### src/rtl/mod47_pkg.sv
// Shared mod-47 residue definitions: field widths, scaling constants,
// FSM state type, result payload and the one-step modular add.
package mod47_pkg;

    localparam int unsigned M     = 47;
    localparam int unsigned W     = 6;
    localparam int unsigned FWD_C = 34;
    localparam int unsigned INV_C = 18;

    typedef enum logic [1:0] {
        ST_IDLE = 2'd0,
        ST_RUN  = 2'd1,
        ST_DONE = 2'd2
    } state_t;

    typedef struct packed {
        logic         err;
        logic [W-1:0] data;
    } res_t;

    // (a + b) with one conditional subtract; exact whenever a + b < 2M
    function automatic logic [W-1:0] mod_add_reduce(input logic [W-1:0] a,
                                                    input logic [W-1:0] b);
        logic [W:0] s;
        s = (W+1)'(a) + (W+1)'(b);
        if (s >= (W+1)'(M)) begin
            s = s - (W+1)'(M);
        end
        return W'(s);
    endfunction

endpackage

### src/rtl/mod47_const_unscale_seq_if.sv
// Input and output valid/ready channels of the mod-47 unscaler.
interface mod47_const_unscale_seq_if;
    import mod47_pkg::*;

    logic         in_valid;
    logic         in_ready;
    logic [W-1:0] in_data;
    logic         out_valid;
    logic         out_ready;
    logic [W-1:0] out_data;
    logic         out_err;

    modport master (
        output in_valid, in_data, out_ready,
        input  in_ready, out_valid, out_data, out_err
    );

    modport slave (
        input  in_valid, in_data, out_ready,
        output in_ready, out_valid, out_data, out_err
    );

endinterface

### src/rtl/mod47_const_unscale_seq_step.sv
// One MSB-first multiply step: acc_next = (2*acc + bit*y) mod M.
module mod_dbl_add_step
    import mod47_pkg::*;
(
    input  logic [W-1:0] i_acc,
    input  logic [W-1:0] i_y,
    input  logic         i_bit,
    output logic [W-1:0] o_acc_next_c
);

    logic [W-1:0] w_dbl;

    always_comb begin
        w_dbl        = mod_add_reduce(i_acc, i_acc);
        o_acc_next_c = i_bit ? mod_add_reduce(w_dbl, i_y) : w_dbl;
    end

endmodule

### src/rtl/mod47_const_unscale_seq.sv
// Bit-serial (x mod M) * C mod M with valid/ready on both sides; undoes
// the forward *34 scaling when C is its inverse (18).
module mod47_const_unscale_seq
    import mod47_pkg::*;
#(
    parameter int unsigned C  = INV_C,
    parameter int unsigned CW = 5
) (
    input  logic                        clk,
    input  logic                        rst,
    mod47_const_unscale_seq_if.slave    bus
);

    localparam int unsigned   IW     = (CW > 1) ? $clog2(CW) : 1;
    localparam logic [CW-1:0] C_BITS = CW'(C);

    generate
        if ((CW != $clog2(C + 1)) || (C == 0) || (C >= M)) begin : g_bad_param
            $error("mod47_const_unscale_seq: C must be in (0,M) and CW must equal $clog2(C+1)");
        end
    endgenerate

    state_t        r_state;
    state_t        w_state_next;
    logic [W-1:0]  r_y;
    logic [W-1:0]  r_acc;
    logic [W-1:0]  w_acc_next;
    logic [IW-1:0] r_idx;
    logic          r_err;
    logic          r_in_ready;
    logic          r_out_valid;
    res_t          r_res;
    logic          w_accept;
    logic          w_last;

    mod_dbl_add_step u_step (
        .i_acc        (r_acc),
        .i_y          (r_y),
        .i_bit        (C_BITS[r_idx]),
        .o_acc_next_c (w_acc_next)
    );

    always_ff @(posedge clk) begin
        if (rst) begin
            r_state <= ST_IDLE;
        end else begin
            r_state <= w_state_next;
        end
    end

    always_comb begin
        w_state_next = r_state;
        w_accept     = 1'b0;
        w_last       = (r_idx == '0);
        case (r_state)
            ST_IDLE: begin
                if (bus.in_valid) begin
                    w_accept     = 1'b1;
                    w_state_next = ST_RUN;
                end
            end
            ST_RUN: begin
                if (w_last) begin
                    w_state_next = ST_DONE;
                end
            end
            ST_DONE: begin
                if (bus.out_ready) begin
                    w_state_next = ST_IDLE;
                end
            end
            default: w_state_next = ST_IDLE;
        endcase
    end

    // Handshake flags track the next state so they are valid from the state's first cycle
    always_ff @(posedge clk) begin
        if (rst) begin
            r_in_ready  <= 1'b1;
            r_out_valid <= 1'b0;
            r_res       <= '0;
            r_acc       <= '0;
            r_idx       <= IW'(CW - 1);
            r_y         <= '0;
            r_err       <= 1'b0;
        end else begin
            r_in_ready  <= (w_state_next == ST_IDLE);
            r_out_valid <= (w_state_next == ST_DONE);
            case (r_state)
                ST_IDLE: begin
                    if (w_accept) begin
                        r_y   <= mod_add_reduce(bus.in_data, '0);
                        r_err <= (bus.in_data >= W'(M));
                        r_acc <= '0;
                        r_idx <= IW'(CW - 1);
                    end
                end
                ST_RUN: begin
                    r_acc <= w_acc_next;
                    if (w_last) begin
                        r_res.err  <= r_err;
                        r_res.data <= w_acc_next;
                    end else begin
                        r_idx <= r_idx - IW'(1);
                    end
                end
                default: begin
                end
            endcase
        end
    end

    assign bus.in_ready  = r_in_ready;
    assign bus.out_valid = r_out_valid;
    assign bus.out_data  = r_res.data;
    assign bus.out_err   = r_res.err;

endmodule

### src/flat_wrapper.sv
// flat-port wrapper written by rule: the top's interface ports become plain ports
module mod47_const_unscale_seq_flat import mod47_pkg::*;
#(
    parameter int unsigned C  = INV_C,
    parameter int unsigned CW = 5
)
  (clk, rst, bus_in_valid, bus_in_data, bus_out_ready, bus_in_ready, bus_out_valid, bus_out_data, bus_out_err);
  mod47_const_unscale_seq_if bus_i ();
  input  logic clk;
  input  logic rst;
  input wire logic [$bits(bus_i.in_valid)-1:0] bus_in_valid;
  input wire logic [$bits(bus_i.in_data)-1:0] bus_in_data;
  input wire logic [$bits(bus_i.out_ready)-1:0] bus_out_ready;
  output wire logic [$bits(bus_i.in_ready)-1:0] bus_in_ready;
  output wire logic [$bits(bus_i.out_valid)-1:0] bus_out_valid;
  output wire logic [$bits(bus_i.out_data)-1:0] bus_out_data;
  output wire logic [$bits(bus_i.out_err)-1:0] bus_out_err;
  assign bus_i.in_valid = bus_in_valid;
  assign bus_i.in_data = bus_in_data;
  assign bus_i.out_ready = bus_out_ready;
  assign bus_in_ready = bus_i.in_ready;
  assign bus_out_valid = bus_i.out_valid;
  assign bus_out_data = bus_i.out_data;
  assign bus_out_err = bus_i.out_err;
  mod47_const_unscale_seq #(.C(C), .CW(CW)) u_core (.clk(clk), .rst(rst), .bus(bus_i));
endmodule
### config.mk
export PLATFORM = asap7
export DESIGN_NAME = mod47_const_unscale_seq_flat
export DESIGN_NICKNAME = d
export VERILOG_FILES = /design/src/rtl/mod47_pkg.sv /design/src/rtl/mod47_const_unscale_seq_if.sv /design/src/rtl/mod47_const_unscale_seq_step.sv /design/src/rtl/mod47_const_unscale_seq.sv /design/src/flat_wrapper.sv
export SDC_FILE = /design/constraint.sdc
export NUM_CORES = 1
export LEC_CHECK = 0
export BUFFER_PORTS_ARGS = -buffer_cell BUFx2_ASAP7_75t_R
export CAP_MARGIN = 0
export CORE_UTILIZATION = 55
export CORNER = BC
export DETAILED_ROUTE_END_ITERATION = 10
export PLACE_DENSITY = 0.88
export SLEW_MARGIN = 10
export SYNTH_ARGS = -nofsm -noshare
export SYNTH_HDL_FRONTEND = slang
export SYNTH_SLANG_ARGS = --single-unit
### constraint.sdc
# times in ps, capacitances in fF
create_clock -name clk -period 370 [get_ports clk]
set_clock_uncertainty 20 [all_clocks]
set_input_delay 55.5 -clock clk [delete_from_list [all_inputs] [get_ports clk]]
set_output_delay 55.5 -clock clk [all_outputs]
set_load 2 [all_outputs]
### asap7_excerpts/config.mk
# From asap7/config.mk (excerpt)
# The design's config.mk overrides what is set with ?=.
export DONT_USE_CELLS          = *x1p*_ASAP7* *xp*_ASAP7*
export DONT_USE_CELLS          += SDF* ICG*
export MIN_ROUTING_LAYER       ?= M2
export MIN_CLK_ROUTING_LAYER   ?= M4
export MAX_ROUTING_LAYER       ?= M7
### asap7_excerpts/tech.lef
# From asap7/lef/asap7_tech_1x_201209.lef (excerpt)
LAYER M1
  TYPE ROUTING ;
  DIRECTION VERTICAL ;
  PITCH 0.036 ;
  WIDTH 0.018 ;
END M1
LAYER M2
  TYPE ROUTING ;
  DIRECTION HORIZONTAL ;
  WIDTH 0.018 ;
  PITCH 0.045 0.036 ;
END M2
LAYER M3
  TYPE ROUTING ;
  DIRECTION VERTICAL ;
  PITCH 0.036 ;
  WIDTH 0.018 ;
END M3
LAYER M4
  TYPE ROUTING ;
  DIRECTION HORIZONTAL ;
  PITCH 0.048 ;
  WIDTH 0.024 ;
END M4
LAYER M5
  TYPE ROUTING ;
  DIRECTION VERTICAL ;
  PITCH 0.048 ;
  WIDTH 0.024 ;
END M5
LAYER M6
  TYPE ROUTING ;
  DIRECTION HORIZONTAL ;
  PITCH 0.064 ;
  WIDTH 0.032 ;
END M6
LAYER M7
  TYPE ROUTING ;
  DIRECTION VERTICAL ;
  PITCH 0.064 ;
  WIDTH 0.032 ;
  TYPE ROUTING ;
  DIRECTION VERTICAL ;
END M7
# From asap7/lef/asap7sc7p5t_28_R_1x_220121a.lef (excerpt)
SITE asap7sc7p5t
  CLASS CORE ;
  SIZE 0.054 BY 0.270 ;
END asap7sc7p5t
### asap7_excerpts/setRC.tcl
# From asap7/setRC.tcl (excerpt)
# Resistance in kohm and capacitance in fF, per um of wire. Final timing uses extracted values instead.
set_layer_rc -layer M2 -resistance 4.62311E-02 -capacitance 1.84542E-01
set_layer_rc -layer M3 -resistance 3.63251E-02 -capacitance 1.53955E-01
set_layer_rc -layer M4 -resistance 2.03083E-02 -capacitance 1.89434E-01
set_layer_rc -layer M5 -resistance 1.93005E-02 -capacitance 1.71593E-01
set_layer_rc -layer M6 -resistance 1.18619E-02 -capacitance 1.76146E-01
set_layer_rc -layer M7 -resistance 1.25311E-02 -capacitance 1.47030E-01
set_wire_rc -signal -resistance 3.23151E-02 -capacitance 1.73323E-01
set_wire_rc -clock -resistance 5.13971E-02 -capacitance 1.44549E-01
### asap7_excerpts/cells.lib
/* Parts of the Liberty data used for synthesis and timing (excerpt, values as in the source).
   Cells: for some kinds of gate, the type with the most total area after synthesis of the first
   run. It also covers part of the worst setup path after synthesis of the first run. Some of that
   path's arcs have their delay table, with only the index points near the path's slews and loads.
   Where several tables fit an arc's edges, the slowest sets its delay; tables that set no delay on
   this path are left out. The other tables are samples, cut to their first index points. Units and
   nominal conditions, the same in each file, are given once. Other cells, attributes and tables are
   omitted. */
/* asap7/lib/NLDM/asap7sc7p5t_AO_RVT_FF_nldm_211120.lib.gz */
library (asap7sc7p5t_AO_RVT_FF_nldm_211120) {
  delay_model : table_lookup;
  capacitive_load_unit (1,ff);
  leakage_power_unit : "1pW";
  time_unit : "1ps";
  voltage_unit : "1V";
  nom_temperature : 0;
  nom_voltage : 0.77;
  operating_conditions (PVT_0P77V_0C) {
    process : 1;
    temperature : 0;
    voltage : 0.77;
  }
  lu_table_template (delay_template_7x7_x1) {
    variable_1 : input_net_transition;
    variable_2 : total_output_net_capacitance;
  }
  cell (AO222x2_ASAP7_75t_R) {
    area : 0.17496;
    pin (Y) {
      direction : output;
      function : "(A1 * A2) + (B1 * B2) + (C1 * C2)";
      max_capacitance : 92.16;
      timing () {
        related_pin : "B2";
        timing_sense : positive_unate;
        timing_type : combinational;
        when : "(A1 * !A2 * B1 * C1 * !C2)";
        cell_fall (delay_template_7x7_x1) {
          index_1 ("5, 10");
          index_2 ("1.44, 2.88, 5.76");
          values ( \
            "30.3932, 33.5369, 38.5124", \
            "31.5812, 34.7253, 39.6946" \
          );
        }
      }
    }
    pin (A1) {
      direction : input;
      capacitance : 0.612009;
    }
    pin (A2) {
      direction : input;
      capacitance : 0.577875;
    }
    pin (B1) {
      direction : input;
      capacitance : 0.608173;
    }
    pin (B2) {
      direction : input;
      capacitance : 0.561761;
    }
    pin (C1) {
      direction : input;
      capacitance : 0.652363;
    }
    pin (C2) {
      direction : input;
      capacitance : 0.609353;
    }
  }
}
/* asap7/lib/NLDM/asap7sc7p5t_INVBUF_RVT_FF_nldm_220122.lib.gz */
library (asap7sc7p5t_INVBUF_RVT_FF_nldm_211120) {
  cell (INVx1_ASAP7_75t_R) {
    area : 0.04374;
    leakage_power () {
      value : 32.6162;
    }
    pin (Y) {
      direction : output;
      function : "!A";
      max_capacitance : 46.08;
    }
    pin (A) {
      direction : input;
      capacitance : 0.683716;
    }
  }
}
/* asap7/lib/NLDM/asap7sc7p5t_OA_RVT_FF_nldm_211120.lib.gz */
library (asap7sc7p5t_OA_RVT_FF_nldm_211120) {
  lu_table_template (delay_template_7x7_x1) {
    variable_1 : input_net_transition;
    variable_2 : total_output_net_capacitance;
  }
  cell (OA21x2_ASAP7_75t_R) {
    area : 0.10206;
    leakage_power () {
      value : 118.393;
    }
    pin (Y) {
      direction : output;
      function : "(A1 * B) + (A2 * B)";
      max_capacitance : 92.16;
    }
    pin (A1) {
      direction : input;
      capacitance : 0.618357;
    }
    pin (A2) {
      direction : input;
      capacitance : 0.64849;
    }
    pin (B) {
      direction : input;
      capacitance : 0.636321;
    }
  }
  cell (OAI22x1_ASAP7_75t_R) {
    area : 0.1458;
    pin (Y) {
      direction : output;
      function : "(!A1 * !A2) + (!B1 * !B2)";
      max_capacitance : 46.08;
      timing () {
        related_pin : "A2";
        timing_sense : negative_unate;
        timing_type : combinational;
        when : "(!A1 * B1 * !B2)";
        cell_rise (delay_template_7x7_x1) {
          index_1 ("10, 20");
          index_2 ("0.72, 1.44");
          values ( \
            "8.87031, 10.8412", \
            "11.1002, 13.6362" \
          );
        }
      }
    }
    pin (A1) {
      direction : input;
      capacitance : 1.19764;
    }
    pin (A2) {
      direction : input;
      capacitance : 1.33519;
    }
    pin (B1) {
      direction : input;
      capacitance : 1.10439;
    }
    pin (B2) {
      direction : input;
      capacitance : 1.24926;
    }
  }
}
/* asap7/lib/NLDM/asap7sc7p5t_SIMPLE_RVT_FF_nldm_211120.lib.gz */
library (asap7sc7p5t_SIMPLE_RVT_FF_nldm_250407) {
  lu_table_template (delay_template_7x7) {
    variable_1 : input_net_transition;
    variable_2 : total_output_net_capacitance;
  }
  cell (AND3x1_ASAP7_75t_R) {
    area : 0.08748;
    cell_leakage_power : 64.4823;
    leakage_power () {
      value : 64.4823;
    }
    pin (Y) {
      direction : output;
      function : "(A * B * C)";
      max_capacitance : 46.08;
      timing () {
        related_pin : "B";
        timing_sense : positive_unate;
        timing_type : combinational;
        cell_fall (delay_template_7x7) {
          index_1 ("20, 40, 80");
          index_2 ("0.72, 1.44");
          values ( \
            "15.1641, 17.1399", \
            "18.8253, 20.8739", \
            "23.7961, 25.9827" \
          );
        }
      }
    }
    pin (A) {
      direction : input;
      capacitance : 0.653322;
    }
    pin (B) {
      direction : input;
      capacitance : 0.612447;
    }
    pin (C) {
      direction : input;
      capacitance : 0.645417;
    }
  }
  cell (FAx1_ASAP7_75t_R) {
    area : 0.20412;
    pin (CON) {
      direction : output;
      function : "(!A * !B) + (!A * !CI) + (!B * !CI)";
      max_capacitance : 46.08;
      timing () {
        related_pin : "CI";
        timing_sense : negative_unate;
        timing_type : combinational;
        when : "(A * !B)";
        cell_fall (delay_template_7x7) {
          index_1 ("5, 10, 20");
          index_2 ("2.88, 5.76");
          values ( \
            "19.9788, 31.7355", \
            "21.48, 33.2613", \
            "24.4997, 36.3204" \
          );
        }
      }
    }
    pin (SN) {
      direction : output;
      function : "(A * B * !CI) + (A * !B * CI) + (!A * B * CI) + (!A * !B * !CI)";
      max_capacitance : 46.08;
    }
    pin (A) {
      direction : input;
      capacitance : 2.04328;
    }
    pin (B) {
      direction : input;
      capacitance : 2.24198;
    }
    pin (CI) {
      direction : input;
      capacitance : 1.65129;
    }
  }
  cell (NAND2x1_ASAP7_75t_R) {
    area : 0.08748;
    cell_leakage_power : 73.0228;
    leakage_power () {
      value : 73.0228;
    }
    pin (Y) {
      direction : output;
      function : "(!A) + (!B)";
      max_capacitance : 46.08;
      timing () {
        related_pin : "B";
        timing_sense : negative_unate;
        timing_type : combinational;
        cell_rise (delay_template_7x7) {
          index_1 ("10, 20, 40");
          index_2 ("1.44, 2.88");
          values ( \
            "9.91639, 13.8902", \
            "12.84, 17.2648", \
            "16.99, 22.7989" \
          );
        }
      }
    }
    pin (A) {
      direction : input;
      capacitance : 1.07898;
    }
    pin (B) {
      direction : input;
      capacitance : 1.08055;
    }
  }
  cell (OR4x1_ASAP7_75t_R) {
    area : 0.10206;
    pin (Y) {
      direction : output;
      function : "(A) + (B) + (C) + (D)";
      max_capacitance : 46.08;
      timing () {
        related_pin : "D";
        timing_sense : positive_unate;
        timing_type : combinational;
        cell_fall (delay_template_7x7) {
          index_1 ("5, 10");
          index_2 ("1.44, 2.88");
          values ( \
            "28.3551, 33.0621", \
            "29.148, 33.85" \
          );
        }
      }
    }
    pin (A) {
      direction : input;
      capacitance : 0.65693;
    }
    pin (B) {
      direction : input;
      capacitance : 0.613645;
    }
    pin (C) {
      direction : input;
      capacitance : 0.612334;
    }
    pin (D) {
      direction : input;
      capacitance : 0.630443;
    }
  }
}
/* asap7/lib/NLDM/asap7sc7p5t_SEQ_RVT_FF_nldm_220123.lib */
library (asap7sc7p5t_SEQ_RVT_FF_nldm_220123) {
  lu_table_template (delay_template_7x7) {
    variable_1 : input_net_transition;
    variable_2 : total_output_net_capacitance;
  }
  power_lut_template (passive_power_template_7x1) {
    variable_1 : input_transition_time;
  }
  cell (DFFHQNx1_ASAP7_75t_R) {
    area : 0.2916;
    leakage_power () {
      value : 150.698;
    }
    pin (QN) {
      direction : output;
      function : "IQN";
      max_capacitance : 46.08;
      timing () {
        related_pin : "CLK";
        timing_sense : non_unate;
        timing_type : rising_edge;
        cell_rise (delay_template_7x7) {
          index_1 ("5, 10");
          index_2 ("5.76, 11.52");
          values ( \
            "51.6495, 67.6078", \
            "53.2093, 69.1807" \
          );
        }
      }
    }
    pin (CLK) {
      direction : input;
      capacitance : 0.52201;
      internal_power () {
        when : "(!D * !QN)";
        fall_power (passive_power_template_7x1) {
          index_1 ("5, 10, 20");
          values ( \
            "0.729938, 0.724046, 0.718802" \
          );
        }
      }
    }
    pin (D) {
      direction : input;
      capacitance : 0.62135;
    }
    ff (IQN,IQNN) {
      clocked_on : "CLK";
      next_state : "!D";
    }
  }
}
; After elaboration in Yosys (flattened, before gate mapping)
; Memory sizes are Yosys's and may differ from the RTL's. A register that Yosys moved wholly into a read port is not among the register bits.
; Cells that the tools add are included.
[word_totals]
n_memories = 1
register_bits = 27
word_cells = 52
mem_bits_ro = 8
out_inout_bits = 9
[op_classes]
n_reduce_logical = 8
eq_ne = 5
n_addsub = 6
n_mux = 18
order_cmp = 5
[mem_list]
columns = name, depth, width, read_ports, rd_ports_with_merged_regs, wr, line
row1 = (name not given), 8, 1, 1, 1, 0, mod47_const_unscale_seq.sv:39  ; .i_bit (C_BITS[r_idx]),
[op_table]
columns = op, count
row1 = 6-bit 2-to-1 mux, 5
row2 = "6-bit subtractor, second input constant", 3
row3 = 6-bit by 6-bit adder with 7-bit output, 2
row4 = "7-bit by 6-bit >= comparator with 1-bit output, second input constant", 2
row5 = "6-bit >= comparator, second input constant", 2
row6 = 3-bit 2-to-1 mux, 4
row7 = 6-bit one-hot mux with 2 select lines, 1
row8 = 2-bit 2-to-1 mux, 3
row9 = 2-bit one-hot mux with 3 select lines, 1
row10 = 3-bit one-hot mux with 2 select lines, 1
row11 = 2-bit AND reduction, 3
row12 = "2-bit == test, second input constant", 2
row13 = 2-bit zero test, 2
row14 = "3-bit by 4-bit < comparator with 1-bit output, second input constant", 1
row15 = 3-bit zero test, 1
row16 = 1-bit 2-to-1 mux, 3
row17 = 3-bit AND reduction, 1
row18 = "3-bit by 1-bit subtractor with 3-bit output, second input constant", 1
row19 = "2-bit by 1-bit == test with 1-bit output, second input constant", 1
row20 = "2-bit by 1-bit inequality test with 1-bit output, second input constant", 1
row21 = "2-bit inequality test, second input constant", 1
row22 = 2-bit nonzero test, 1

; Depth between registers and ports, before layout
; Gate-level depths: netlist of the first run.
[logic_depth]
ltp_word = 8
ltp_mapped = 12
ltp_nobuf = 11

; By module
; From an unflattened synthesis of the first run, not the netlist that was laid out.
[unflattened]
cells_unflattened = 248
hier_area_um2 = 29.627
[modules_own_cells]
columns = module, area_per_inst_um2, instances, cells_per_inst
row1 = mod47_const_unscale_seq, 19.187, 1, 154
row2 = mod_dbl_add_step, 10.439, 1, 94

; Worst setup path before layout of the first run
; OpenSTA, ideal clock, no wires.
[synth_timing]
kind = register -> register
startpoint = register u_core.r_acc[0]
endpoint = register u_core.r_acc[0]
stages_incl_launch_ff = 12
t_required_ps = 340.8
path_slack_ps = 23.2
setup_time_ps = 9.2
t_arrival_ps = 317.6
period_less_slack_ps = 346.8
n_path_buf = 0
path_cell_list = DFFHQNx1 > XNOR2x2 > OR4x1 > NAND2x1 > FAx1 > OR2x2 > OAI22x1 > AOI221x1 > AND3x1 > AO222x2 > OR3x1 > AO32x1
[synth_via]
elab_chain_len = 8
word_cells_on_any_way = 10
cone_classes = 4 x add/sub / 2 x order compare / 4 x mux
[synth_rtl]
columns = item, line
row1 = start: declaration, mod47_const_unscale_seq.sv:26  ; logic [W-1:0] r_acc;
row2 = start signal: assignment, mod47_const_unscale_seq.sv:99  ; r_acc <= w_acc_next;
row3 = 6-bit by 6-bit adder with 7-bit output (*), mod47_pkg.sv:25  ; s = (W+1)'(a) + (W+1)'(b);
row4 = 6-bit subtractor or 7-bit by 6-bit >= comparator with 1-bit output (tied branches), "mod47_pkg.sv:27, mod47_pkg.sv:26"
row5 = 6-bit 2-to-1 mux (*), mod47_pkg.sv:26  ; if (s >= (W+1)'(M)) begin
row6 = 6-bit by 6-bit adder with 7-bit output, mod47_pkg.sv:25
row7 = 6-bit subtractor or 7-bit by 6-bit >= comparator with 1-bit output (tied branches), "mod47_pkg.sv:27, mod47_pkg.sv:26"
row8 = 6-bit 2-to-1 mux, mod47_pkg.sv:26
row9 = 6-bit 2-to-1 mux (*), mod47_const_unscale_seq_step.sv:15  ; o_acc_next_c = i_bit ? mod_add_reduce(w_dbl, i_y) : w_dbl;
row10 = 6-bit one-hot mux with 2 select lines (*), mod47_const_unscale_seq.sv:89  ; case (r_state)
; Every way passes the cells marked *; elsewhere a longest branch is shown, timed or not.
; A chain may end at the register's enable or synchronous reset.

; Worst setup path after layout of the first run
[layout_timing]
startpoint = register u_core.r_y[2]
endpoint = register u_core.r_acc[3]
[layout_via]
elab_chain_len = 5
word_cells_on_any_way = 6
cone_classes = 2 x add/sub / 1 x order compare / 3 x mux
[layout_rtl]
columns = item, line
row1 = start: declaration, mod47_const_unscale_seq.sv:25  ; logic [W-1:0] r_y;
row2 = start signal: assignment, mod47_const_unscale_seq.sv:92  ; r_y <= mod_add_reduce(bus.in_data, '0);
row3 = 6-bit by 6-bit adder with 7-bit output (*), mod47_pkg.sv:25
row4 = 6-bit subtractor or 7-bit by 6-bit >= comparator with 1-bit output (tied branches), "mod47_pkg.sv:27, mod47_pkg.sv:26"
row5 = 6-bit 2-to-1 mux (*), mod47_pkg.sv:26
row6 = 6-bit 2-to-1 mux (*), mod47_const_unscale_seq_step.sv:15
row7 = 6-bit one-hot mux with 2 select lines (*), mod47_const_unscale_seq.sv:89
; Marks and branches as above.

; Use of the excerpt's cells after synthesis of the first run
[synth_cell_usage]
columns = lib_cell, count, total_area_um2
row1 = DFFHQNx1, 27, 7.873
row2 = OA21x2, 26, 2.654
row3 = NAND2x1, 18, 1.575
row4 = INVx1, 29, 1.268
row5 = AND3x1, 14, 1.225
row6 = FAx1, 2, 0.408
row7 = OAI22x1, 2, 0.292
row8 = OR4x1, 2, 0.204
row9 = AO222x2, 1, 0.175
row10 = types not in the excerpt (30), 111, 12.801
row11 = total, 232, 28.475

; Slew, load and delay along the worst setup path after synthesis of the first run
; OpenSTA, ideal clock, no wires.
[synth_path_start]
kind = register -> register
launch_clk_at_ps = 0.0
[synth_path_arcs]
columns = lib_cell, arc, edge_in_out, input_transition_ps, output_load_fF, cell_delay_ps, t_out_ps
row1 = DFFHQNx1, CLK -> QN, rise -> rise, 0.0, 6.52, 52.2, 52.2
row2 = XNOR2x2, A -> Y, rise -> fall, 46.3, 1.72, 32.7, 84.9
row3 = OR4x1, D -> Y, fall -> fall, 10.0, 2.52, 32.7, 117.5
row4 = NAND2x1, B -> Y, fall -> rise, 19.3, 1.65, 13.3, 130.8
row5 = FAx1, CI -> CON, rise -> fall, 15.8, 3.20, 24.5, 155.4
row6 = OR2x2, B -> Y, fall -> fall, 40.3, 2.67, 27.6, 182.9
row7 = OAI22x1, A2 -> Y, fall -> rise, 12.0, 1.41, 11.3, 194.2
row8 = AOI221x1, A2 -> Y, rise -> fall, 20.7, 4.13, 29.5, 223.7
row9 = AND3x1, B -> Y, fall -> fall, 51.3, 1.14, 21.4, 245.2
row10 = AO222x2, B2 -> Y, fall -> fall, 9.1, 0.65, 29.6, 274.8
row11 = OR3x1, C -> Y, fall -> fall, 9.2, 0.87, 21.0, 295.8
row12 = AO32x1, B2 -> Y, fall -> fall, 9.3, 0.62, 21.8, 317.6
[synth_capture]
t_arrival_ps = 317.6
t_required_ps = 340.8
path_slack_ps = 23.2

==> results.tsv, run 1 <==
stage	metric	value	unit
die	die_y	9.20	um
synthesis	ys_seq_elements	27	
synthesis	ys_dominant_reg_cell	DFFHQNx1	
cells_and_area	drive_above_1_share	0.363	
timing	maxSlewViolCount	0	
synthesis	ys_types	39	
timing	fmax	2.90	GHz
grt	grt_max_degree	18	
cells_and_area	layout_commonest_cell	INVx1	
die	start_util	0.569	
cells_and_area	antenna_cells	0	
timing	setup-tns-final	0	ps
cts	cts_hold_buf	0	
timing	fin_crit_sh	0.932	
cts	cts_tree	built	
cts	clk_latency	40	ps
die	num_rows	26	
setup_path	critical_path_class	flop to flop	
setup_path	cp-end-kind	flop	
cts	clockBufferDepth	2	
min_path	hold_path_class	input pin to flop	
die	dieArea	84.5	um2
route	vias	2230	
setup_path	worstPathMaxFanout	5	
cells_and_area	fillerInstances	256	
power_and_ir_drop	vdd.ir_drop.worst	2.23	mV
setup_path	r2r_slack	25	ps
route	ant_nets	0	
cts	clk_pin_slew	36	ps
cells_and_area	final_cell_mix	INVx1, DFFHQNx1, OA21x2	
cells_and_area	multi_input_area	18.3	um2
cells_and_area	seqCellArea	7.87	um2
timing	slew_headroom	0.751	
timing	period_needed	345	ps
cts	ctsRootBufferMaster	BUFx2	
route	initialDrtViolationCount	36	
grt	grt-ovfl-total	0	
synthesis	synthTopCellsByArea	DFFHQNx1, OA21x2, NAND2x1	
cts	cts_setup_buffers	0	
timing	hold_viol	0	
synthesis	synth_area_leader_cell	DFFHQNx1	
run	cap_violations	0	
timing	setup_ws	25.0	ps
timing	tightest_slew	79.5	ps
cts	ctsResizeCount	0	
timing	rsz0062_at_grt	false	
grt	grt_pass1_vias	2013	
cells_and_area	nets	261	
power_and_ir_drop	combinationalPowerShare	0.351	
setup_path	reg2reg_to	u_core.r_acc[3]$_SDFFE_PP0P_	
synthesis	async_flop_share	0	
synthesis	avgSynthCellArea	0.123	um2
synthesis	synth_area	28.5	um2
run_status	status	completed	
route	firstDrtPassIters	2	
power_and_ir_drop	p_per_area	9720	mW/mm2
synthesis	syn_nets	244	
grt	grt_pass1_wl	880	um
setup_path	timing.rr.start	u_core.r_y[2]$_SDFFE_PP0P_	
place	port_buffers	18	
power_and_ir_drop	p_int	205	uW
route	drt-total-wl	533	um
timing	setup_viol	0	
route	drc	0	
place	gp_congestion	0.526	
route	drt-vias-per-instance	7.43	
synthesis	yosysSeqAreaShare	0.276	
die	pin_count	19	
synthesis	synth_cells	232	
die	die_w	9.20	um
setup_path	reg2reg_depth	11	
die	core	50.0	um2
route	wl_per_cell	1.78	um
grt	grt_usage	0.0773	
min_path	hold_start	bus_out_ready	
power_and_ir_drop	p_sw_frac	0.324	
place	pre_cts_ws	26.9	ps
min_path	hold_depth	3	
power_and_ir_drop	p_clk_frac	0.214	
power_and_ir_drop	p_leak	0.0204	uW
setup_path	critPathArrivalTime	354	ps
power_and_ir_drop	p_seq_frac	0.435	
min_path	hold_end	u_core.bus.out_valid$_SDFF_PP0_	
place	hpwlAfterDp	423	um
cells_and_area	synthToLayoutAreaGrowth	9.57	%
setup_path	critPathLaunchType	flop	
synthesis	synth_warnings	1	
setup_path	crit_path_start	u_core.r_y[2]$_SDFFE_PP0P_	
cts	numClockSinks	27	
cts	htree_levels	1	
cts	numCtsBuffers	3	
power_and_ir_drop	p_sw	98.3	uW
synthesis	synth_top_area_frac	0.276	
setup_path	required	379	ps
metal layers:
layer,up-vias,routed length (um),global-route usage
M7,-,0,0
M4,11,48,0.0219
M5,0,8,0.0164
M3,147,282,0.169
M2,1220,193,0.165
M1,852,-,-
M6,0,0,0
layout make-up:
type	count	area share
clock buffers	4	0.0145
multi-input cells	165	0.588
well taps	52	0.0486
flip-flops and latches	27	0.252
repair buffers	23	0.0561
inverters	29	0.0407
power by group through the flow:
stage / clock, uW / combinational, uW / sequential (uW)
after global placement: 0 / 105 / 136
after detailed placement: 0 / 106 / 136
final: 64.8 / 107 / 132
after floorplan: 0 / 95.9 / 134
after CTS: 63.9 / 106 / 132
after global routing: 66.5 / 111 / 133
critical path, stage by stage (launching register included):
cell	delay [ps]
DFFHQNx1	52
XNOR2x2	30
OR4x1	34
NAND2x1	16
FAx1	42
INVx1	11
AND5x1	35
NOR3x1	22
OR2x2	23
OA21x2	18
OA222x2	23
NOR3x1	10
registers in the layout, indices dropped and copies added, names as in the netlist:
| register | count |
|---|---|
| u_core.bus.in_ready | 1 |
| u_core.r_acc | 6 |
| u_core.r_err | 1 |
| u_core.r_state | 1 |
| u_core.bus.out_err | 1 |
| u_core.bus.out_valid | 1 |
| u_core.r_y | 6 |
| u_core.r_idx | 3 |
| u_core.u_step.i_bit | 1 |
| u_core.bus.out_data | 6 |
per-stage QoR:
| stage | total power [uW] | area (um2) | utilization | hold slack (ps) | std cells |
|---|---|---|---|---|---|
| 2_1_floorplan | 230 | 28.5 | - | 20.7 | 232 |
| 3_3_place_gp | 241 | 30.7 | 0.615 | 23.0 | 296 |
| 3_5_place_dp | 242 | 30.7 | 0.615 | 23.7 | 296 |
| 4_1_cts | 302 | 31.2 | 0.624 | 14.9 | 300 |
| 5_1_grt | 310 | 31.2 | 0.624 | 13.8 | 300 |
| 6_report | 303 | 31.2 | 0.624 | 14.2 | 300 |
synth_stat cells, types with 2 or more instances:
cell type	n
AND2x2	7
AND3x1	14
AND5x1	3
AO21x1	11
AO32x1	5
AOI211x1	2
AOI21x1	4
AOI221x1	4
AOI22x1	2
BUFx2	8
BUFx6f	2
DFFHQNx1	27
FAx1	2
INVx1	29
NAND2x1	18
NOR2x1	8
NOR3x1	3
OA211x2	8
OA21x2	26
OA22x2	2
OAI21x1	2
OAI22x1	2
OR2x2	5
OR3x1	13
OR4x1	2
OR5x1	2
XNOR2x1	2
XNOR2x2	6
XOR2x2	3
kinds of logic (layout without fill, tap and decap cells):
kind of cell,Yosys count,after routing,synth area share
AO/OA/AOI/OAI,73,73,0.306
flip-flops,27,27,0.276
buffers and inverters,40,56,0.0794
XOR/XNOR,11,11,0.0630
AND/OR/NAND/NOR,78,78,0.256
adder cells (fa/ha/maj),3,3,0.0189
worst max-delay path by stage:
stage / endpoint / slack [ps] / cells past startpoint
after floorplan: u_core.r_acc[0]$_SDFFE_PP0P_ / 23 / 11
after global placement: u_core.bus.out_data[4]$_SDFFE_PP0P_ / 34 / 11
after detailed placement: u_core.bus.out_data[4]$_SDFFE_PP0P_ / 27 / 11
after CTS: u_core.r_acc[3]$_SDFFE_PP0P_ / 26 / 11
after global routing: u_core.r_acc[3]$_SDFFE_PP0P_ / 13 / 11
final: u_core.r_acc[3]$_SDFFE_PP0P_ / 25 / 11
No activity file was read; power rests on OpenSTA's default activity.
==> run 2, diff against run 1 <==
Settings changed: ABC_AREA set to 1.
==> run 2 against run 1 <==
- count of clock-buffer cells in the layout is the same
- total power shrank 14%
- largest power group unchanged
- largest cell class unchanged
- maximum frequency grew 2.4%
- critical endpoint is now u_core.r_acc[0]$_SDFFE_PP0P_
- die area shrank 1.5%
- critical path depth grew 3
- wire length shrank 22%
- highest routed layer unchanged
- synthesized area shrank 1.9%
- synthesized cell count grew 0.86%
- via count shrank 16%
- clock power shrank 3%
- register-to-register slack gained 8 ps
==> results.tsv, run 2 <==
stage	metric	value	unit	change
synthesis	synthTopCellsByCount	INVx1, DFFHQNx1, OAI21x1		
setup_path	critPathArrivalTime	343	ps	-11 ps
die	start_util	0.562		-0.00680
die	die_w	9.12	um	-0.77%
timing	setup_viol	0		unchanged
synthesis	synth_comb_area_leader	compound AO/OA/AOI/OAI gates		
setup_path	required	376	ps	-3 ps
cts	numCtsBuffers	3		unchanged
cts	clockBufferDepth	2		unchanged
timing	fin_crit_sh	0.910		-0.0220
route	drt-vias-per-instance	6.18		-17%
min_path	hold_path_class	input pin to flop		
power_and_ir_drop	p_leak	0.0192	uW	-5.9%
cells_and_area	drive_above_1_share	0.266		-0.0970
cts	ctsRootBufferMaster	BUFx2		
setup_path	critPathLaunchType	flop		
die	num_rows	26		unchanged
cts	cts_setup_buffers	0		unchanged
cells_and_area	multi_input_area	17.3	um2	-5.8%
timing	hold_viol	0		unchanged
setup_path	cp-end-kind	flop		
die	pin_count	19		unchanged
grt	grt_pass1_vias	1721		-15%
timing	slew_headroom	0.761		+0.00920
synthesis	synth-xor-area-share	0.0695		+0.00647
synthesis	synth_area	27.9	um2	-1.9%
place	dp.cells	300		+1.4%
grt	grt-ovfl-total	0		unchanged
cells_and_area	fillerInstances	260		+1.6%
route	firstDrtPassIters	4		+2
synthesis	avgSynthCellArea	0.119	um2	-2.8%
route	initialDrtViolationCount	25		-31%
setup_path	worstPathMaxFanout	5		unchanged
place	port_buffers	18		unchanged
synthesis	synthAdderAreaFrac	0.0146		-0.00432
cells_and_area	seqCellArea	7.87	um2	unchanged
route	ant_nets	0		unchanged
place	gp_congestion	0.547		+4.0%
synthesis	synth_cells	234		+0.86%
synthesis	yosysSeqAreaShare	0.282		+0.00549
timing	maxSlewViolCount	0		unchanged
synthesis	ys_seq_elements	27		unchanged
setup_path	crit_path_start	u_core.r_acc[3]$_SDFFE_PP0P_		
cts	clk_latency	39	ps	about the same
synthesis	syn_nets	246		+0.82%
timing	fmax	2.97	GHz	+2.4%
cells_and_area	final_cell_mix	INVx1, DFFHQNx1, OAI21x1		
route	wl_per_cell	1.37	um	-23%
synthesis	ys_types	30		-23%
route	vias	1878		-16%
cells_and_area	nets	265		+1.5%
route	drt-total-wl	417	um	-22%
synthesis	ys_dominant_reg_cell	DFFHQNx1		
synthesis	synthTopCellsByArea	DFFHQNx1, OAI21x1, AOI21x1		
timing	whs	12.0	ps	-2.23 ps
cts	cts_hold_buf	0		unchanged
setup_path	timing.rr.start	u_core.r_acc[3]$_SDFFE_PP0P_		
cts	htree_levels	1		unchanged
run_status	status	completed		
timing	period_needed	337	ps	-8.13 ps
synthesis	async_flop_share	0		unchanged
timing	tightest_slew	76.6	ps	-2.94 ps
synthesis	synth-compound-area-share	0.281		-0.0247
power_and_ir_drop	p_per_area	8510	mW/mm2	-13%
cts	numClockSinks	27		unchanged
min_path	hold_start	bus_in_data[4]		
synthesis	synth_simple_gate_area_share	0.253		-0.00275
grt	grt_usage	0.0647		-0.0126
die	core	49.7	um2	-0.76%
timing	setup-tns-final	0	ps	unchanged
synthesis	synth_area_leader_cell	DFFHQNx1		
cells_and_area	layout_commonest_cell	INVx1		
cells_and_area	synthToLayoutAreaGrowth	10.0	%	
cts	ctsResizeCount	0		unchanged
synthesis	synth_warnings	1		unchanged
die	dieArea	83.2	um2	-1.5%
cells_and_area	layoutNonFillerInstCount	304		+1.3%
run	cap_violations	0		unchanged
cts	cts_tree	built		
synthesis	synth.most_common_cell	INVx1		
cts	clk_pin_slew	35	ps	about the same
setup_path	critical_path_class	flop to flop		
place	hpwlAfterDp	358	um	-15%
timing	rsz0062_at_grt	false		
die	die_y	9.12	um	-0.77%
grt	grt_pass1_wl	735	um	-16%
grt	grt_max_degree	16		-2
cells_and_area	antenna_cells	0		unchanged
power_and_ir_drop	vdd.ir_drop.worst	2.02	mV	-9.1%
route	drc	0		unchanged
synthesis	synth_top_area_frac	0.282		+0.00549
run 2: cell types whose count changed in the layout (fill, tap and decap cells not counted), sizes merged, moves of 5 or more:
cell and delta:
AND2 +5, NAND3 +7, XOR2 +6, OAI21 +24, INV +19, NOR2 +11, XNOR2 -5, OA21 -22
AND3 -8, BUF -5, AOI21 +14, OR3 -13, OA211 -8
run 2: layout make-up:
class	instances	area share
Clock buffer	4	0.0147
Timing Repair Buffer	18	0.0427
Inverter	48	0.0745
Multi-Input combinational cell	155	0.562
Tap cell	52	0.0494
Sequential cell	27	0.256
run 2: cell families after synthesis:
kind of cell,count (synthesis)
AO/OA/AOI/OAI,71
AND/OR/NAND/NOR,70
buffers and inverters,52
flip-flops,27
XOR/XNOR,12
adder cells (fa/ha/maj),2
run 2: metrics by stage:
| stage | power (uW) | cell area, um2 | setup WS [ps] | utilization |
|---|---|---|---|---|
| after floorplan | 194 | 27.9 | 55.0 | - |
| after global placement | 202 | 30.3 | 43.8 | 0.610 |
| after detailed placement | 202 | 30.3 | 39.2 | 0.610 |
| after CTS | 261 | 30.7 | 35.7 | 0.619 |
| after global routing | 267 | 30.7 | 18.8 | 0.619 |
| final | 261 | 30.7 | 33.1 | 0.619 |
run 2: worst max-delay path, cell delays in order, from the launching register on:
cell      delay, ps
DFFHQNx1         56
OAI21x1          24
NAND2x1          18
OAI21x1          19
FAx1             47
INVx1            18
NAND2x1          18
NOR2x2           14
INVx2             8
OAI21x1          12
OAI21x1          18
NAND3x1          12
AOI21x1          15
OAI21x1          11
AOI21x1          10
run 2: final timing paths:
| path | end | slack (ps) | cells after the start |
|---|---|---|---|
| max | u_core.r_acc[0]$_SDFFE_PP0P_ | 33 | 14 |
| min | u_core.r_y[4]$_SDFFE_PP0P_ | 12 | 2 |
| max reg2reg | u_core.r_acc[0]$_SDFFE_PP0P_ | 33 | 14 |
| min reg2reg | u_core.bus.out_data[2]$_SDFFE_PP0P_ | 16 | 1 |
run 2: power breakdown:
part,switching (uW),total [uW],internal (uW)
sequential,8.60,127,118
clock,33.4,63.0,29.5
combinational,40.6,71.4,30.7
total,82.6,261,179
run 2: metal layers:
layer | routed length (um) | GRT usage | vias to the layer above
M1 | - | - | 781
M2 | 160 | 0.148 | 1003
M3 | 213 | 0.132 | 80
M4 | 33 | 0.0172 | 14
M5 | 10 | 0.0160 | 0
M6 | 0 | 0 | 0
M7 | 0 | 0 | -
==> run 3, diff against run 2 <==
Clock period 370 ps to 360 ps, I/O delays scaled along.
==> run 3 against run 2 <==
- critical path depth unchanged
- largest power group unchanged
- clock power grew 35%
- register-to-register slack got worse by 9 ps
- flip-flop and latch count did not move
- via count fell by 3.1%
- critical endpoint unchanged
- largest cell class unchanged
- combinational power rose by 3%
==> results.tsv, run 3 (synthesis results as in run 2) <==
stage	metric	value	unit	change
cells_and_area	antenna_cells	0		unchanged
cts	ctsRootBufferMaster	BUFx2		
setup_path	cp-end-kind	flop		
place	gp_congestion	0.546		-0.18%
power_and_ir_drop	combinationalPowerShare	0.254		-0.019
route	vias	1820		-3.1%
timing	hold_viol	0		unchanged
setup_path	reg2reg_to	u_core.r_acc[0]$_SDFFE_PP0P_		
place	hpwlAfterDp	368	um	+2.9%
grt	busiest_layer	M2		
cts	numCtsBuffers	3		unchanged
die	num_rows	26		unchanged
min_path	hold_start	bus_in_data[4]		
setup_path	reg2reg_depth	14		unchanged
setup_path	critPathLaunchType	flop		
timing	setup_viol	0		unchanged
die	core	49.7	um2	unchanged
cts	clk_pin_slew	37	ps	+2 ps
route	ant_nets	0		unchanged
power_and_ir_drop	p_int	202	uW	+13%
power_and_ir_drop	vdd.ir_drop.worst	2.93	mV	+45%
grt	grt_pass1_wl	762	um	+3.7%
cts	cts_tree	built		
grt	use_m4	0.0187		+0.00144
min_path	hold_depth	2		unchanged
run_status	status	completed		
power_and_ir_drop	p_clk_frac	0.294		+0.053
timing	slew_headroom	0.759		-0.00135
route	drt-m2-wl	167	um	+4.4%
place	port_buffers	18		unchanged
grt	grt_max_degree	17		+1
setup_path	critical_path_class	flop to flop		
route	drt-total-wl	425	um	+1.9%
route	drc	0		unchanged
power_and_ir_drop	p_per_area	9340	mW/mm2	+9.8%
route	m4WireLength	27	um	-18%
setup_path	r2r_slack	24	ps	-9 ps
min_path	hold_end	u_core.r_y[4]$_SDFFE_PP0P_		
die	start_util	0.562		unchanged
setup_path	worstPathMaxFanout	5		unchanged
timing	setup_ws	24.3	ps	-8.87 ps
grt	grt-ovfl-total	0		unchanged
cts	cts_setup_buffers	0		unchanged
grt	grtUsagem2	0.151		+0.00341
grt	grtUsagem3	0.142		+0.00999
route	wl_per_cell	1.40	um	+1.9%
cells_and_area	drive_above_1_share	0.266		unchanged
cts	htree_levels	1		unchanged
power_and_ir_drop	p_seq_frac	0.452		-0.034
power_and_ir_drop	p_sw_frac	0.301		-0.0155
min_path	hold_path_class	input pin to flop		
power_and_ir_drop	p_leak	0.0194	uW	+1.2%
route	firstDrtPassIters	4		unchanged
die	die_y	9.12	um	unchanged
timing	tightest_slew	77.0	ps	+0.432 ps
route	initialDrtViolationCount	28		+12%
timing	maxSlewViolCount	0		unchanged
cts	ctsResizeCount	0		unchanged
place	pre_cts_ws	27.3	ps	-11.9 ps
setup_path	crit_path_start	u_core.r_acc[3]$_SDFFE_PP0P_		
die	pin_count	19		unchanged
cells_and_area	final_cell_mix	INVx1, DFFHQNx1, OAI21x1		
timing	rsz0062_at_grt	false		
cts	clockBufferDepth	2		unchanged
cells_and_area	fin_util	0.623		+0.00411
grt	grt_usage	0.0672		+0.00245
cells_and_area	synthToLayoutAreaGrowth	10.8	%	
route	dr_wl_m3	221	um	+3.8%
die	die_w	9.12	um	unchanged
cells_and_area	nets	265		unchanged
cts	clk_latency	40	ps	about the same
cells_and_area	layout_commonest_cell	INVx1		
setup_path	critPathArrivalTime	342	ps	about the same
timing	setup-tns-final	0	ps	unchanged
timing	fmax	2.98	GHz	+0.34%
setup_path	required	367	ps	-9 ps
timing	fin_crit_sh	0.933		+0.0222
power_and_ir_drop	p_sw	86.8	uW	+5.1%
timing	period_needed	336	ps	-1.13 ps
run	cap_violations	0		unchanged
cts	numClockSinks	27		unchanged
cts	cts_hold_buf	0		unchanged
setup_path	timing.rr.start	u_core.r_acc[3]$_SDFFE_PP0P_		
route	drt-vias-per-instance	5.99		-3.1%
die	dieArea	83.2	um2	unchanged
grt	grt_pass1_vias	1790		+4.0%
[run 3: cell types whose count changed in the layout (fill, tap and decap cells not counted)]
| cell | previous run | this run |
|---|---|---|
| BUFx12 | 1 | 0 |
| BUFx24 | 0 | 1 |
[run 3: worst max path at each step]
| stage | to | slack (ps) |
|---|---|---|
| 2_1_floorplan | u_core.r_acc[4]$_SDFFE_PP0P_ | 45 |
| 3_3_place_gp | u_core.bus.out_data[1]$_SDFFE_PP0P_ | 34 |
| 3_5_place_dp | u_core.bus.out_data[1]$_SDFFE_PP0P_ | 27 |
| 5_1_grt | u_core.r_acc[0]$_SDFFE_PP0P_ | 10 |
| 6_report | u_core.r_acc[0]$_SDFFE_PP0P_ | 24 |
| 4_1_cts | u_core.bus.out_data[4]$_SDFFE_PP0P_ | 24 |
[run 3: area by class of cell]
type	instances	area, um2
clock buffers	4	0.656
fillers	263	18.7
inverters	48	2.29
multi-input cells	155	17.3
flip-flops and latches	27	7.87
well taps	52	1.52
repair buffers	18	1.31
[run 3: through the flow]
step                cells  instance area, um2  hold WS [ps]  total power [uW]
floorplan             234                27.9          14.0               200
global placement      300                30.3          14.8               207
detailed placement    300                30.3          15.0               208
CTS                   304                30.9          9.03               289
global route          304                30.9          8.03               295
finish                304                30.9          9.12               289
[run 3: routing by layer]
layer | share of wire | vias to the layer above
M1 | - | 780
M2 | 0.39 | 953
M3 | 0.52 | 73
M4 | 0.064 | 14
M5 | 0.021 | 0
M6 | 0 | 0
M7 | 0 | -
[run 3: power groups by stage]
| stage | clock network [uW] | registers [uW] | logic, uW |
|---|---|---|---|
| floorplan | 0 | 132 | 67.6 |
| global placement | 0 | 135 | 72.5 |
| detailed placement | 0 | 135 | 73.3 |
| CTS | 84.8 | 130 | 73.4 |
| global route | 87.7 | 131 | 76.6 |
| finish | 85.0 | 130 | 73.3 |
[run 3: critical path: stages, from the launching register on]
cell,delay (ps)
DFFHQNx1,56
OAI21x1,23
NAND2x1,18
OAI21x1,19
FAx1,47
INVx1,18
NAND2x1,18
NOR2x2,14
INVx2,9
OAI21x1,12
OAI21x1,18
NAND3x1,12
AOI21x1,14
OAI21x1,11
AOI21x1,11
